File: src/rtl/ps2kb_rx.sv
// PS/2 keyboard receiver: pin conditioning, 11-bit frame check, E0/F0 prefix
// folding and a show-ahead key-event FIFO for the MIO keyboard read port.
module ps2kb_rx #(
    parameter int unsigned FIFO_DEPTH  = 8,
    parameter int unsigned FILT_LEN    = 4,
    parameter int unsigned TIMEOUT_CYC = 200000
) (
    input  logic       clk,
    input  logic       rst,
    input  logic       ps2_clk,
    input  logic       ps2_data,
    input  logic       ps2kb_rd,
    output logic [9:0] ps2kb_key,
    output logic       ps2_ready,
    output logic       ps2_overflow,
    output logic [7:0] ps2_err_cnt
);

    localparam int unsigned PTR_W  = $clog2(FIFO_DEPTH);
    localparam int unsigned CNT_W  = PTR_W + 1;
    localparam int unsigned FILT_W = $clog2(FILT_LEN + 1);
    localparam int unsigned TMO_W  = $clog2(TIMEOUT_CYC + 1);

    typedef enum logic [1:0] {
        IDLE   = 2'd0,
        DATA   = 2'd1,
        PARITY = 2'd2,
        STOP   = 2'd3
    } state_t;

    function automatic logic [7:0] sat_inc(input logic [7:0] v);
        return (v == 8'hFF) ? v : v + 8'd1;
    endfunction

    logic [1:0]        clk_sync;
    logic [1:0]        data_sync;
    logic              fclk;
    logic [FILT_W-1:0] filt_cnt;
    logic              strobe;
    logic              din;

    state_t            state;
    logic [2:0]        bit_cnt;
    logic [7:0]        shreg;
    logic              par_bit;
    logic [TMO_W-1:0]  tmo_cnt;
    logic              byte_vld;
    logic [7:0]        rx_byte;

    logic              ext;
    logic              brk;
    logic [9:0]        mem [FIFO_DEPTH];
    logic [PTR_W-1:0]  wr_ptr;
    logic [PTR_W-1:0]  rd_ptr;
    logic [CNT_W-1:0]  count;
    logic              rd_q;

    logic              push_c;
    logic              pop_c;
    logic              pop_ok_c;
    logic              push_ok_c;
    logic              full_c;
    logic              empty_c;

    assign din = data_sync[1];

    // Two-flop synchronizers; idle bus level is high
    always_ff @(posedge clk or negedge rst) begin
        if (!rst) begin
            clk_sync  <= 2'b11;
            data_sync <= 2'b11;
        end else begin
            clk_sync  <= {clk_sync[0], ps2_clk};
            data_sync <= {data_sync[0], ps2_data};
        end
    end

    // Clock filter: fclk follows only after FILT_LEN consecutive differing samples;
    // strobe marks the cycle after fclk falls
    always_ff @(posedge clk or negedge rst) begin
        if (!rst) begin
            fclk     <= 1'b1;
            filt_cnt <= '0;
            strobe   <= 1'b0;
        end else begin
            strobe <= 1'b0;
            if (clk_sync[1] == fclk) begin
                filt_cnt <= '0;
            end else if (filt_cnt == FILT_W'(FILT_LEN - 1)) begin
                fclk     <= clk_sync[1];
                filt_cnt <= '0;
                strobe   <= ~clk_sync[1];
            end else begin
                filt_cnt <= filt_cnt + FILT_W'(1);
            end
        end
    end

    // Frame FSM with inter-strobe timeout
    always_ff @(posedge clk or negedge rst) begin
        if (!rst) begin
            state       <= IDLE;
            bit_cnt     <= '0;
            shreg       <= '0;
            par_bit     <= 1'b0;
            tmo_cnt     <= '0;
            byte_vld    <= 1'b0;
            rx_byte     <= '0;
            ps2_err_cnt <= '0;
        end else begin
            byte_vld <= 1'b0;
            if (strobe) begin
                tmo_cnt <= '0;
                case (state)
                    IDLE: begin
                        if (!din) begin
                            state   <= DATA;
                            bit_cnt <= '0;
                        end
                    end
                    DATA: begin
                        shreg   <= {din, shreg[7:1]};
                        bit_cnt <= bit_cnt + 3'd1;
                        if (bit_cnt == 3'd7) begin
                            state <= PARITY;
                        end
                    end
                    PARITY: begin
                        par_bit <= din;
                        state   <= STOP;
                    end
                    STOP: begin
                        if (din && (^{shreg, par_bit})) begin
                            byte_vld <= 1'b1;
                            rx_byte  <= shreg;
                        end else begin
                            ps2_err_cnt <= sat_inc(ps2_err_cnt);
                        end
                        state <= IDLE;
                    end
                    default: state <= IDLE;
                endcase
            end else if (state != IDLE) begin
                if (tmo_cnt == TMO_W'(TIMEOUT_CYC - 1)) begin
                    state       <= IDLE;
                    tmo_cnt     <= '0;
                    ps2_err_cnt <= sat_inc(ps2_err_cnt);
                end else begin
                    tmo_cnt <= tmo_cnt + TMO_W'(1);
                end
            end else begin
                tmo_cnt <= '0;
            end
        end
    end

    always_comb begin
        push_c    = byte_vld && (rx_byte != 8'hE0) && (rx_byte != 8'hF0);
        pop_c     = ps2kb_rd && !rd_q;
        empty_c   = (count == '0);
        full_c    = (count == CNT_W'(FIFO_DEPTH));
        pop_ok_c  = pop_c && !empty_c;
        push_ok_c = push_c && (!full_c || pop_ok_c);
    end

    always_ff @(posedge clk) begin
        if (push_ok_c) begin
            mem[wr_ptr] <= {ext, brk, rx_byte};
        end
    end

    // Prefix flags, FIFO pointers and registered read-port outputs
    always_ff @(posedge clk or negedge rst) begin
        if (!rst) begin
            ext          <= 1'b0;
            brk          <= 1'b0;
            wr_ptr       <= '0;
            rd_ptr       <= '0;
            count        <= '0;
            rd_q         <= 1'b0;
            ps2_overflow <= 1'b0;
            ps2_ready    <= 1'b0;
            ps2kb_key    <= '0;
        end else begin
            rd_q <= ps2kb_rd;
            if (byte_vld) begin
                if (rx_byte == 8'hE0) begin
                    ext <= 1'b1;
                end else if (rx_byte == 8'hF0) begin
                    brk <= 1'b1;
                end else begin
                    ext <= 1'b0;
                    brk <= 1'b0;
                end
            end
            if (push_ok_c) begin
                wr_ptr <= wr_ptr + PTR_W'(1);
            end
            if (pop_ok_c) begin
                rd_ptr <= rd_ptr + PTR_W'(1);
            end
            if (push_ok_c && !pop_ok_c) begin
                count <= count + CNT_W'(1);
            end else if (pop_ok_c && !push_ok_c) begin
                count <= count - CNT_W'(1);
            end
            if (push_c && !push_ok_c) begin
                ps2_overflow <= 1'b1;
            end else if (pop_ok_c) begin
                ps2_overflow <= 1'b0;
            end
            ps2_ready <= !empty_c;
            ps2kb_key <= empty_c ? 10'd0 : mem[rd_ptr];
        end
    end

endmodule

File: config.mk
export PLATFORM = asap7
export DESIGN_NAME = ps2kb_rx
export DESIGN_NICKNAME = d
export VERILOG_FILES = /design/src/rtl/ps2kb_rx.sv
export SDC_FILE = /design/constraint.sdc
export NUM_CORES = 1
export LEC_CHECK = 0
export BUFFER_PORTS_ARGS = -buffer_cell BUFx2_ASAP7_75t_R
export CAP_MARGIN = 20
export CORE_ASPECT_RATIO = 1.4
export CORE_MARGIN = 3
export CORE_UTILIZATION = 60
export CORNER = TC
export DETAILED_ROUTE_END_ITERATION = 12
export GPL_TIMING_DRIVEN = 0
export PLACE_DENSITY = 0.79
export SETUP_SLACK_MARGIN = 30.0
export SYNTH_ARGS = -nofsm -noshare
export SYNTH_HDL_FRONTEND = slang
export SYNTH_SLANG_ARGS = --single-unit
File: constraint.sdc
# times in ps, capacitances in fF
create_clock -name clk -period 580 [get_ports clk]
set_clock_uncertainty 10 [all_clocks]
set_input_delay 87 -clock clk [delete_from_list [all_inputs] [get_ports clk]]
set_output_delay 87 -clock clk [all_outputs]
set_load 5 [all_outputs]
==> metrics, run 1 <==
final RePlAce weighted congestion=0.554; final wirelength=1960 µm; Setup TNS=0 ps; simple-gate share of the synthesized area=0.228; largest family of logic cells by synthesized area=simple AND/OR/NAND/NOR gates; final setup violation count=0; initial drt markers=175; WL/cell=1.88 µm; register share of total power=0.370; ANT nets after route=0; Pins Over Slew Limit=0; die footprint=385 µm²; start point of the critical path=tmo_cnt[0]; top-area cell type share of the netlist area=0.285; Longest Clk Path Bufs=2; Most used DFF post-synth=DFFASRHQNx1; post-CTS sizing=0; Max-cap violations=0; Clk pwr share=0.290; pin count of the biggest net entering global routing=44; XOR/XNOR Fraction of Synth Area=0.0379; area grow syn2layout=14.0%; Slew HR=0.670; PnR Total Power=1030 µW; synthesized area per cell=0.142 µm²; register clock-pin slew on the reported worst setup and hold paths=17 ps; Post-Syn Area=110 µm²; Setup crit end=tmo_cnt[17]; TritonRoute pass-1 iters=3; Hold WC Path Type=input port to flip-flop; CP Max Fanout=5; Root Buffer=BUFx4; switching share of total power=0.333; Pleak=0.106 µW; Worst VDD drop=2.90 mV; min cycle time layout=427 ps; Data arrival, critical path=487 ps; synthesis warning total=1; # diodes=0; # fillers=901; Post-Syn Instances=776; DR vias=6946; vias in the first global route=6605; RSZ-0062 raised after global routing=false; Critical R2R Capture=tmo_cnt[17]; core area=178 µm²; Hold Path Depth=2; DP Worst Slack=156 ps; final number of hold-violating endpoints=0; Vias/cell=6.69; Gate power share=0.341; Worst setup EP type=flip-flop; register area share after synthesis=0.496; number of port buffers=24; flop2flop setup slack=153 ps; compound-cell area share of the yosys netlist=0.171; setup bufs post-CTS=0; Adder-Cell Fraction of Synth Area=0.00185; Reg2Reg Depth=7; power per cell area=8160 nW/µm²; CTS Sinks=163; Distinct cells, synth=26; Die H=22.0 µm; Initial Util=0.619; outcome=completed; setup ws final=153 ps; Max Fclk=2340 MHz; CTS tree=built; part of the cycle the worst path needs=0.737; Psw=342 µW; Reg-to-Reg Start=tmo_cnt[0]; # rows=58; Synth area leaders=DFFASRHQNx1 29%, DFFHQNx1 21%, AOI21x1 7.7%, NAND2x1 7.2%, AND3x1 4.7%; Ports=25; number of synthesized register bits=163; H-Tree Depth=4; Worst-Skew Late Latency=85 ps; share of cells above drive strength 1=0.303; async set or reset register ratio after synthesis=0.509; worst-margin pin slew=106 ps; first-pass GRT wire length=3200 µm; crit start category=flip-flop; Inserted Clock Buffers=17; GR Util All Layers=0.0631; Int Pwr=685 µW; total global routing overflow=0; WHS=9.71 ps; area leader, netlist=DFFASRHQNx1; Remaining DRCs=0; Die X=17.5 µm; HPWL after detailed placement=1510 µm; Setup CP Type=flip-flop to flip-flop; Net count, final=915; CP required=640 ps
## cell usage after synthesis (all sizes together) (2+ instances only)
library cell and instances:
NAND2 91, INV 88, DFFASRHQN 83, DFFHQN 80, AOI21 73, AND3 59
AND2 53, BUF 46, OA211 43, OR3 40, OA21 37, XNOR2 21
NOR2 16, OR2 11, AND4 7, OAI21 6, AO21 5, XOR2 5
OR4 4, AO32 2, OR5 2
## state kept, by name (all words and copies together), names as in the netlist, 2 cells and up
signal / flops
wr_ptr: 3
state: 2
shreg: 8
clk_sync: 2
filt_cnt: 3
tmo_cnt: 18
count: 4
ps2_err_cnt: 8
ps2kb_key: 10
bit_cnt: 3
rd_ptr: 3
rx_byte: 8
mem: 80
data_sync: 2
## metrics by stage
| step | std cells | cell area, µm² | util |
|---|---|---|---|
| after floorplan | 858 | 114 | - |
| after CTS | 1038 | 126 | 0.705 |
| after global routing | 1038 | 126 | 0.705 |
| final | 1038 | 126 | 0.705 |
| after detailed placement | 1000 | 120 | 0.672 |
| after global placement | 998 | 119 | 0.668 |
## power by group through the flow
stage          sequential, µW  clock (µW)  combinational [µW]
2_1_floorplan             383           0                 294
3_3_place_gp              387           0                 341
3_5_place_dp              388           0                 348
4_1_cts                   380         299                 350
5_1_grt                   382         309                 365
6_report                  380         297                 350
## worst max-delay path, cell delays in order, from the launching register on
cell,delay (ps)
DFFASRHQNx1,77
OR5x1,71
OR5x1,67
OR4x1,57
OR4x1,53
OR3x1,40
XNOR2x1,14
AND2x2,21
## cells in the final DEF (no fill, tap or decap), types with 11 or more instances in the layout
master | synthesis | routed
NOR2x1 | 16 | 16
TIEHIx1 | 1 | 83
NAND2x1 | 91 | 91
AND2x2 | 53 | 53
OR3x1 | 40 | 40
OA21x2 | 37 | 37
OR2x2 | 11 | 11
AND3x1 | 59 | 59
INVx1 | 88 | 88
DFFHQNx1 | 80 | 80
BUFx10 | 0 | 20
AOI21x1 | 73 | 73
DFFASRHQNx1 | 83 | 83
OA211x2 | 43 | 43
BUFx2 | 46 | 76
XNOR2x2 | 20 | 20
## kinds of logic after synthesis
kind of cell	count (synthesis)
other	1
buffers and inverters	134
and+or+nand+nor	284
xor gates and xnor gates	26
AOI/OAI and AO/OA	167
adders and majority gates	1
DFF	163
## area by class of cell
class	instances	area (µm²)	share of cell area
Buffer	46	3.35	0.0266
Clock inverter	8	0.948	0.00753
Tie cell	83	3.63	0.0288
Multi-Input combinational cell	478	48.3	0.384
Sequential cell	163	54.8	0.435
Timing Repair Buffer	32	2.96	0.0235
Tap cell	116	3.38	0.0269
Inverter	88	3.85	0.0306
Clock buffer	24	4.61	0.0366
## how the worst min path moves through the flow
stage                         endpoint    startpoint  slack, ps
after CTS                  clk_sync[0]       ps2_clk          7
after global routing       clk_sync[0]       ps2_clk          4
after global placement     clk_sync[1]   clk_sync[0]         37
final                      clk_sync[0]       ps2_clk         10
after floorplan            clk_sync[1]   clk_sync[0]         37
after detailed placement  data_sync[1]  data_sync[0]         40
## repair_timing
item,in CTS,in global routing
setup endpoints to repair,0,0
hold buffers,6,0
endpoints found under the hold margin,12,0
## per-layer routing
metal | wire, µm | track usage
M4 | 119 | 0.0147
M2 | 677 | 0.124
M7 | 0 | 0
M3 | 1130 | 0.149
M6 | 0 | 0
M5 | 31 | 0.0144
(Power assumes the default switching activity.)
==> run 2, diff against run 1 <==
--- a/config.mk
+++ b/config.mk
@@ -9,11 +9,11 @@
 export CAP_MARGIN = 20
 export CORE_ASPECT_RATIO = 1.4
 export CORE_MARGIN = 3
-export CORE_UTILIZATION = 60
+export CORE_UTILIZATION = 56
 export CORNER = TC
 export DETAILED_ROUTE_END_ITERATION = 12
 export GPL_TIMING_DRIVEN = 0
-export PLACE_DENSITY = 0.79
+export PLACE_DENSITY = 0.78
 export SETUP_SLACK_MARGIN = 30.0
 export SYNTH_ARGS = -nofsm -noshare
 export SYNTH_HDL_FRONTEND = slang
==> constraint.sdc (replaced) <==
# times in ps, capacitances in fF
create_clock -name clk -period 350 [get_ports clk]
set_clock_uncertainty 10 [all_clocks]
set_input_delay 52.5 -clock clk [delete_from_list [all_inputs] [get_ports clk]]
set_output_delay 52.5 -clock clk [all_outputs]
set_load 5 [all_outputs]
==> run 2 against run 1 <==
Against the previous run:
- the run now ends with negative setup slack unresolved
- fmax up 18%
- cell count is 6.1% higher
- flip-flop and latch count stayed put
- global-route usage rose by 0.25 points
- non-clock buffer count is 58 higher
- utilization increased by 0.49 points
- largest cell class unchanged
==> metrics, run 2 (synthesized netlist as in run 1, its figures left out) <==
outcome=finished, violations left; violated checks=negative setup slack; initial drt markers=172; max reg flops=80; Longest Clk Path Bufs=2; H-Tree Depth=4; Worst setup EP type=flip-flop; GR Util All Layers=0.0657; Max Fclk=2760 MHz; first-pass GRT wire length=3490 µm; Data arrival, critical path=425 ps; final wirelength=2200 µm; Pleak=0.131 µW; register clock-pin slew on the reported worst setup and hold paths=20 ps; total global routing overflow=0; Largest regs=mem: 80 flops, tmo_cnt: 18 flops, ps2kb_key: 10 flops; crit start category=flip-flop; RSZ-0062 raised after global routing=true; design area=136 µm²; HPWL after detailed placement=1540 µm; number of port buffers=24; Die X=17.9 µm; commonest non-fill, non-tap cell in the layout=INVx1; Hold WC Path Type=input port to flip-flop; Root Buffer=BUFx4; CTS Sinks=163; Setup CP Type=flip-flop to flip-flop; power per cell area=12600 nW/µm²; Max-cap violations=0; ANT nets after route=0; Worst-Skew Late Latency=88 ps; CP required=412 ps; Net count, final=974; # rows=60; CTS tree=built; Final Util=0.710; final number of hold-violating endpoints=0; final setup violation count=8; share of cells above drive strength 1=0.378; largest register by flop count=mem; start point of the critical path=tmo_cnt[4]; Die H=22.6 µm; die footprint=404 µm²; Inserted Clock Buffers=17; Reg-to-Reg Start=tmo_cnt[4]; pin count of the biggest net entering global routing=39; CP Max Fanout=4; part of the cycle the worst path needs=1.04; Vias/cell=6.67; min cycle time layout=363 ps; Initial Util=0.576; TritonRoute pass-1 iters=4; setup ws final=-12.7 ps; Hold Crit Start=ps2_clk; Slew HR=0.676; most frequent cells in the layout=85 x INVx1, 83 x DFFASRHQNx1, 83 x TIEHIx1; DR vias=7345; # diodes=0; Pins Over Slew Limit=0; Remaining DRCs=0; Ports=25; WL/cell=2.00 µm; final RePlAce weighted congestion=0.552; Area after DPL=122 µm²; vias in the first global route=7096; Worst VDD drop=3.82 mV; worst-margin pin slew=104 ps; core area=192 µm²; post-route non-filler standard cell count=1101; area grow syn2layout=23.3%; placed instance count=1004
## run 2: what timing repair did
action,CTS,global route
hold buffers,12,1
gates resized for setup,55,32
endpoints found under the hold margin,25,8
setup buffers,34,9
setup endpoints to repair,113,105
gates cloned,6,3
pin swaps,23,22
## run 2: where the power goes
group	switching, µW	internal (µW)
logic	318	309
clock network	225	249
registers	43.7	572
## run 2: layer usage
metal  GRT usage  routed length, µm
M2         0.124                717
M3         0.156               1270
M4        0.0187                155
M5        0.0167                 52
M6             0                  0
M7             0                  0
## run 2: path summary, 6_finish.rpt
kind / depth (start not counted) / end / slack [ps]
min reg2reg: 1 / clk_sync[1] / 36
min in group asynchronous: 5 / tmo_cnt[17] / 15
max in group asynchronous: 6 / data_sync[0] / 229
min: 4 / clk_sync[0] / 5
max: 7 / tmo_cnt[17] / -13
max reg2reg: 7 / tmo_cnt[17] / -13
## run 2: layout make-up
cell class,instances,area [µm²]
flip-flops and latches,163,54.8
fillers,878,55.5
multi-input cells,478,50.9
tie cells,83,3.63
inverters,88,3.95
plain buffers,46,4.75
repair buffers,90,8.97
repair inverters,1,0.0875
clock buffers,20,3.92
clock inverters,12,1.56
well taps,120,3.50
## run 2: critical path: stages, from the launching register on
cell and delay (ps):
DFFASRHQNx1 63, OR5x1 55, OR5x1 55, OR4x1 41, OR4x1 45, OR3x1 40, XNOR2x1 15, AND2x2 21
## run 2: per-stage QoR
stage | setup TNS [ps] | hold slack, ps | worst slack, ps | total power [µW]
2_1_floorplan | -87.8 | 15.8 | -39.4 | 1120
3_3_place_gp | -748 | 37.5 | -52.3 | 1210
5_1_grt | -88.3 | 2.92 | -18.1 | 1770
6_report | -50.0 | 5.10 | -12.7 | 1720
4_1_cts | -88.7 | 1.46 | -19.5 | 1720
3_5_place_dp | -853 | 37.6 | -58.1 | 1220
==> run 3, diff against run 2 <==
--- a/config.mk
+++ b/config.mk
@@ -5,15 +5,16 @@
 export SDC_FILE = /design/constraint.sdc
 export NUM_CORES = 1
 export LEC_CHECK = 0
+export ABC_AREA = 1
 export BUFFER_PORTS_ARGS = -buffer_cell BUFx2_ASAP7_75t_R
 export CAP_MARGIN = 20
 export CORE_ASPECT_RATIO = 1.4
 export CORE_MARGIN = 3
-export CORE_UTILIZATION = 56
+export CORE_UTILIZATION = 57
 export CORNER = TC
 export DETAILED_ROUTE_END_ITERATION = 12
 export GPL_TIMING_DRIVEN = 0
-export PLACE_DENSITY = 0.78
+export PLACE_DENSITY = 0.79
 export SETUP_SLACK_MARGIN = 30.0
 export SYNTH_ARGS = -nofsm -noshare
 export SYNTH_HDL_FRONTEND = slang
==> run 3 against run 2 <==
Against the previous run:
- the run now ends clean
- non-clock buffer count grew 13
- routed wire length grew 23%
- power shrank 8.9%
- first-iteration DRC count grew 35%
- utilization shrank 2.5 points
- synthesized cell count grew 23%
- flip-flop and latch count is the same
- combinational power shrank 21%
- hold slack gained 0.37 ps
- critical path depth grew 3
- register-to-register slack gained 24 ps
- final area grew 14%
==> metrics, run 3 <==
final setup violation count=0; switching share of total power=0.332; Clk pwr share=0.329; CP Max Fanout=7; Gate power share=0.316; Area after DPL=143 µm²; Distinct cells, synth=41; Adder-Cell Fraction of Synth Area=0.00154; HPWL after detailed placement=1870 µm; M2 WL=847 µm; final wirelength=2690 µm; flop2flop setup slack=12 ps; Setup CP Type=flip-flop to flip-flop; DR WL M4=228 µm; Pins Over Slew Limit=0; total global routing overflow=0; Hold WC Path Type=input port to flip-flop; CTS Sinks=163; Int Pwr=1050 µW; Slew HR=0.642; Most used DFF post-synth=DFFASRHQNx1; PnR Total Power=1560 µW; Die H=24.0 µm; max reg flops=80; number of port buffers=24; CTS tree=built; family with the most delay on the worst path=simple AND/OR/NAND/NOR gates; Psw=519 µW; # diodes=0; share of cells above drive strength 1=0.290; M3 WL=1540 µm; min cycle time layout=338 ps; H-Tree Depth=4; RSZ-0062 raised after global routing=true; part of the cycle the worst path needs=0.967; top-area cell type share of the netlist area=0.238; synthesis warning total=1; largest register by flop count=mem; DR vias=8927; # fillers=1157; setup ws final=11.5 ps; Worst setup EP type=flip-flop; Root Buffer=BUFx4; outcome=completed; Die X=18.9 µm; CP max-delay cell=DFFASRHQNx1; vias in the first global route=8308; WL/cell=2.10 µm; most frequent cells in the layout=123 x INVx1, 114 x AO21x1, 83 x DFFASRHQNx1, 83 x TIEHIx1, 80 x DFFHQNx1; crit start category=flip-flop; commonest non-fill, non-tap cell in the layout=INVx1; Vias/cell=6.96; synthesized area per cell=0.139 µm²; initial drt markers=233; Commonest cells post-synth=126 x INVx1, 114 x AO21x1, 83 x DFFASRHQNx1; compound-cell area share of the yosys netlist=0.174; register clock-pin slew on the reported worst setup and hold paths=18 ps; Pleak=0.146 µW; Largest regs=mem: 80 flops, tmo_cnt: 18 flops, ps2kb_key: 10 flops; DP Worst Slack=2.95 ps; TritonRoute pass-1 iters=4; die footprint=454 µm²; largest family of logic cells by synthesized area=simple AND/OR/NAND/NOR gates; # rows=65; Inserted Clock Buffers=17; area grow syn2layout=16.8%; final RePlAce weighted congestion=0.555; CP required=411 ps; Ports=25; register share of total power=0.355; Post-Syn Area=132 µm²; number of synthesized register bits=163; worst-margin pin slew=114 ps; Data arrival, critical path=400 ps; Post-Syn Instances=955; Net count, final=1146; cells along the critical path=BUFx6f -> AND2x4 -> NAND3x1 -> OAI21x1 -> NOR2x2 -> NAND2x2 -> BUFx12f -> BUFx4 -> OR4x1 -> NAND2x2; Max Fclk=2950 MHz; Synth area leaders=DFFASRHQNx1 24%, DFFHQNx1 18%, AO21x1 7.5%, NAND2x2 6.7%, NAND2x1 5.2%; async set or reset register ratio after synthesis=0.509; Max-cap violations=0; Worst-Skew Late Latency=88 ps; pin count of the biggest net entering global routing=37; final number of hold-violating endpoints=0; max incr delay on CP=66 ps; first-pass GRT wire length=4230 µm; design area=155 µm²; Remaining DRCs=0; Initial Util=0.587; cell mode on critical path=NAND2x2; GR Util All Layers=0.0715; ANT nets after route=0; core area=226 µm²; Worst VDD drop=3.72 mV; Longest Clk Path Bufs=2; Crit path buffers/inverters=3; area leader, netlist=DFFASRHQNx1; WHS=5.47 ps; Setup TNS=0 ps; register area share after synthesis=0.414; XOR/XNOR Fraction of Synth Area=0.0303; count leader, synth=INVx1; simple-gate share of the synthesized area=0.282; power per cell area=10100 nW/µm²
[run 3: worst paths after layout]
kind / to / startpoint / cells past startpoint
worst max-delay path: mem[7][4] / rx_byte[2] / 10
worst min-delay path: data_sync[0] / ps2_data / 4
worst max register to register: mem[7][4] / rx_byte[2] / 10
worst min register to register: data_sync[1] / data_sync[0] / 1
max in group asynchronous: fclk / rst / 6
min in group asynchronous: rd_ptr[2] / rst / 5
[run 3: power by group through the flow]
stage / Combinational (µW) / Sequential (µW) / Clock [µW]
after floorplan: 390 / 568 / 0
after global placement: 472 / 572 / 0
after detailed placement: 478 / 573 / 0
after CTS: 492 / 556 / 517
after global routing: 516 / 558 / 533
final: 495 / 556 / 514
[run 3: logic make-up (layout without fill, tap and decap cells)]
| family | count (synthesis) | in the layout |
|---|---|---|
| compound gates | 222 | 222 |
| xor+xnor | 25 | 25 |
| flops | 163 | 163 |
| other cells | 1 | 83 |
| buf+inv | 195 | 310 |
| fa+ha+maj | 1 | 1 |
| simple gates | 348 | 349 |
[run 3: tightest hold or removal path, stage by stage]
cell and delay (ps):
BUFx2 15, BUFx2 17, BUFx2 17, BUFx2 17
[run 3: what timing repair did]
item,4_1_cts,5_1_grt
cloned,8,2
hold endpoints to repair,48,0
pin swaps,49,34
hold buffers,13,0
endpoints found under the setup margin,112,91
resized for setup,32,8
setup buffers,23,12
[run 3: metal layers]
metal / global-route usage / part of all wire / vias up
M7: 0 / 0 / -
M6: 0 / 0 / 0
M5: 0.0208 / 0.027 / 0
M4: 0.0180 / 0.085 / 58
M3: 0.168 / 0.57 / 464
M2: 0.135 / 0.31 / 4967
M1: - / - / 3438
[run 3: metrics by stage]
step / util / instances
4_1_cts: 0.679 / 1269
5_1_grt: 0.686 / 1283
3_3_place_gp: 0.629 / 1191
2_1_floorplan: - / 1037
6_report: 0.686 / 1283
3_5_place_dp: 0.632 / 1193
[run 3: final cells by class]
class,instances,area [µm²],area share
Buffer,66,7.54,0.0487
Inverter,129,5.80,0.0375
Sequential cell,163,54.8,0.354
Tie cell,83,3.63,0.0235
Tap cell,130,3.79,0.0245
Timing Repair Buffer,83,8.00,0.0518
Clock buffer,25,4.99,0.0322
Multi-Input combinational cell,597,65.6,0.424
Clock inverter,7,0.539,0.00349
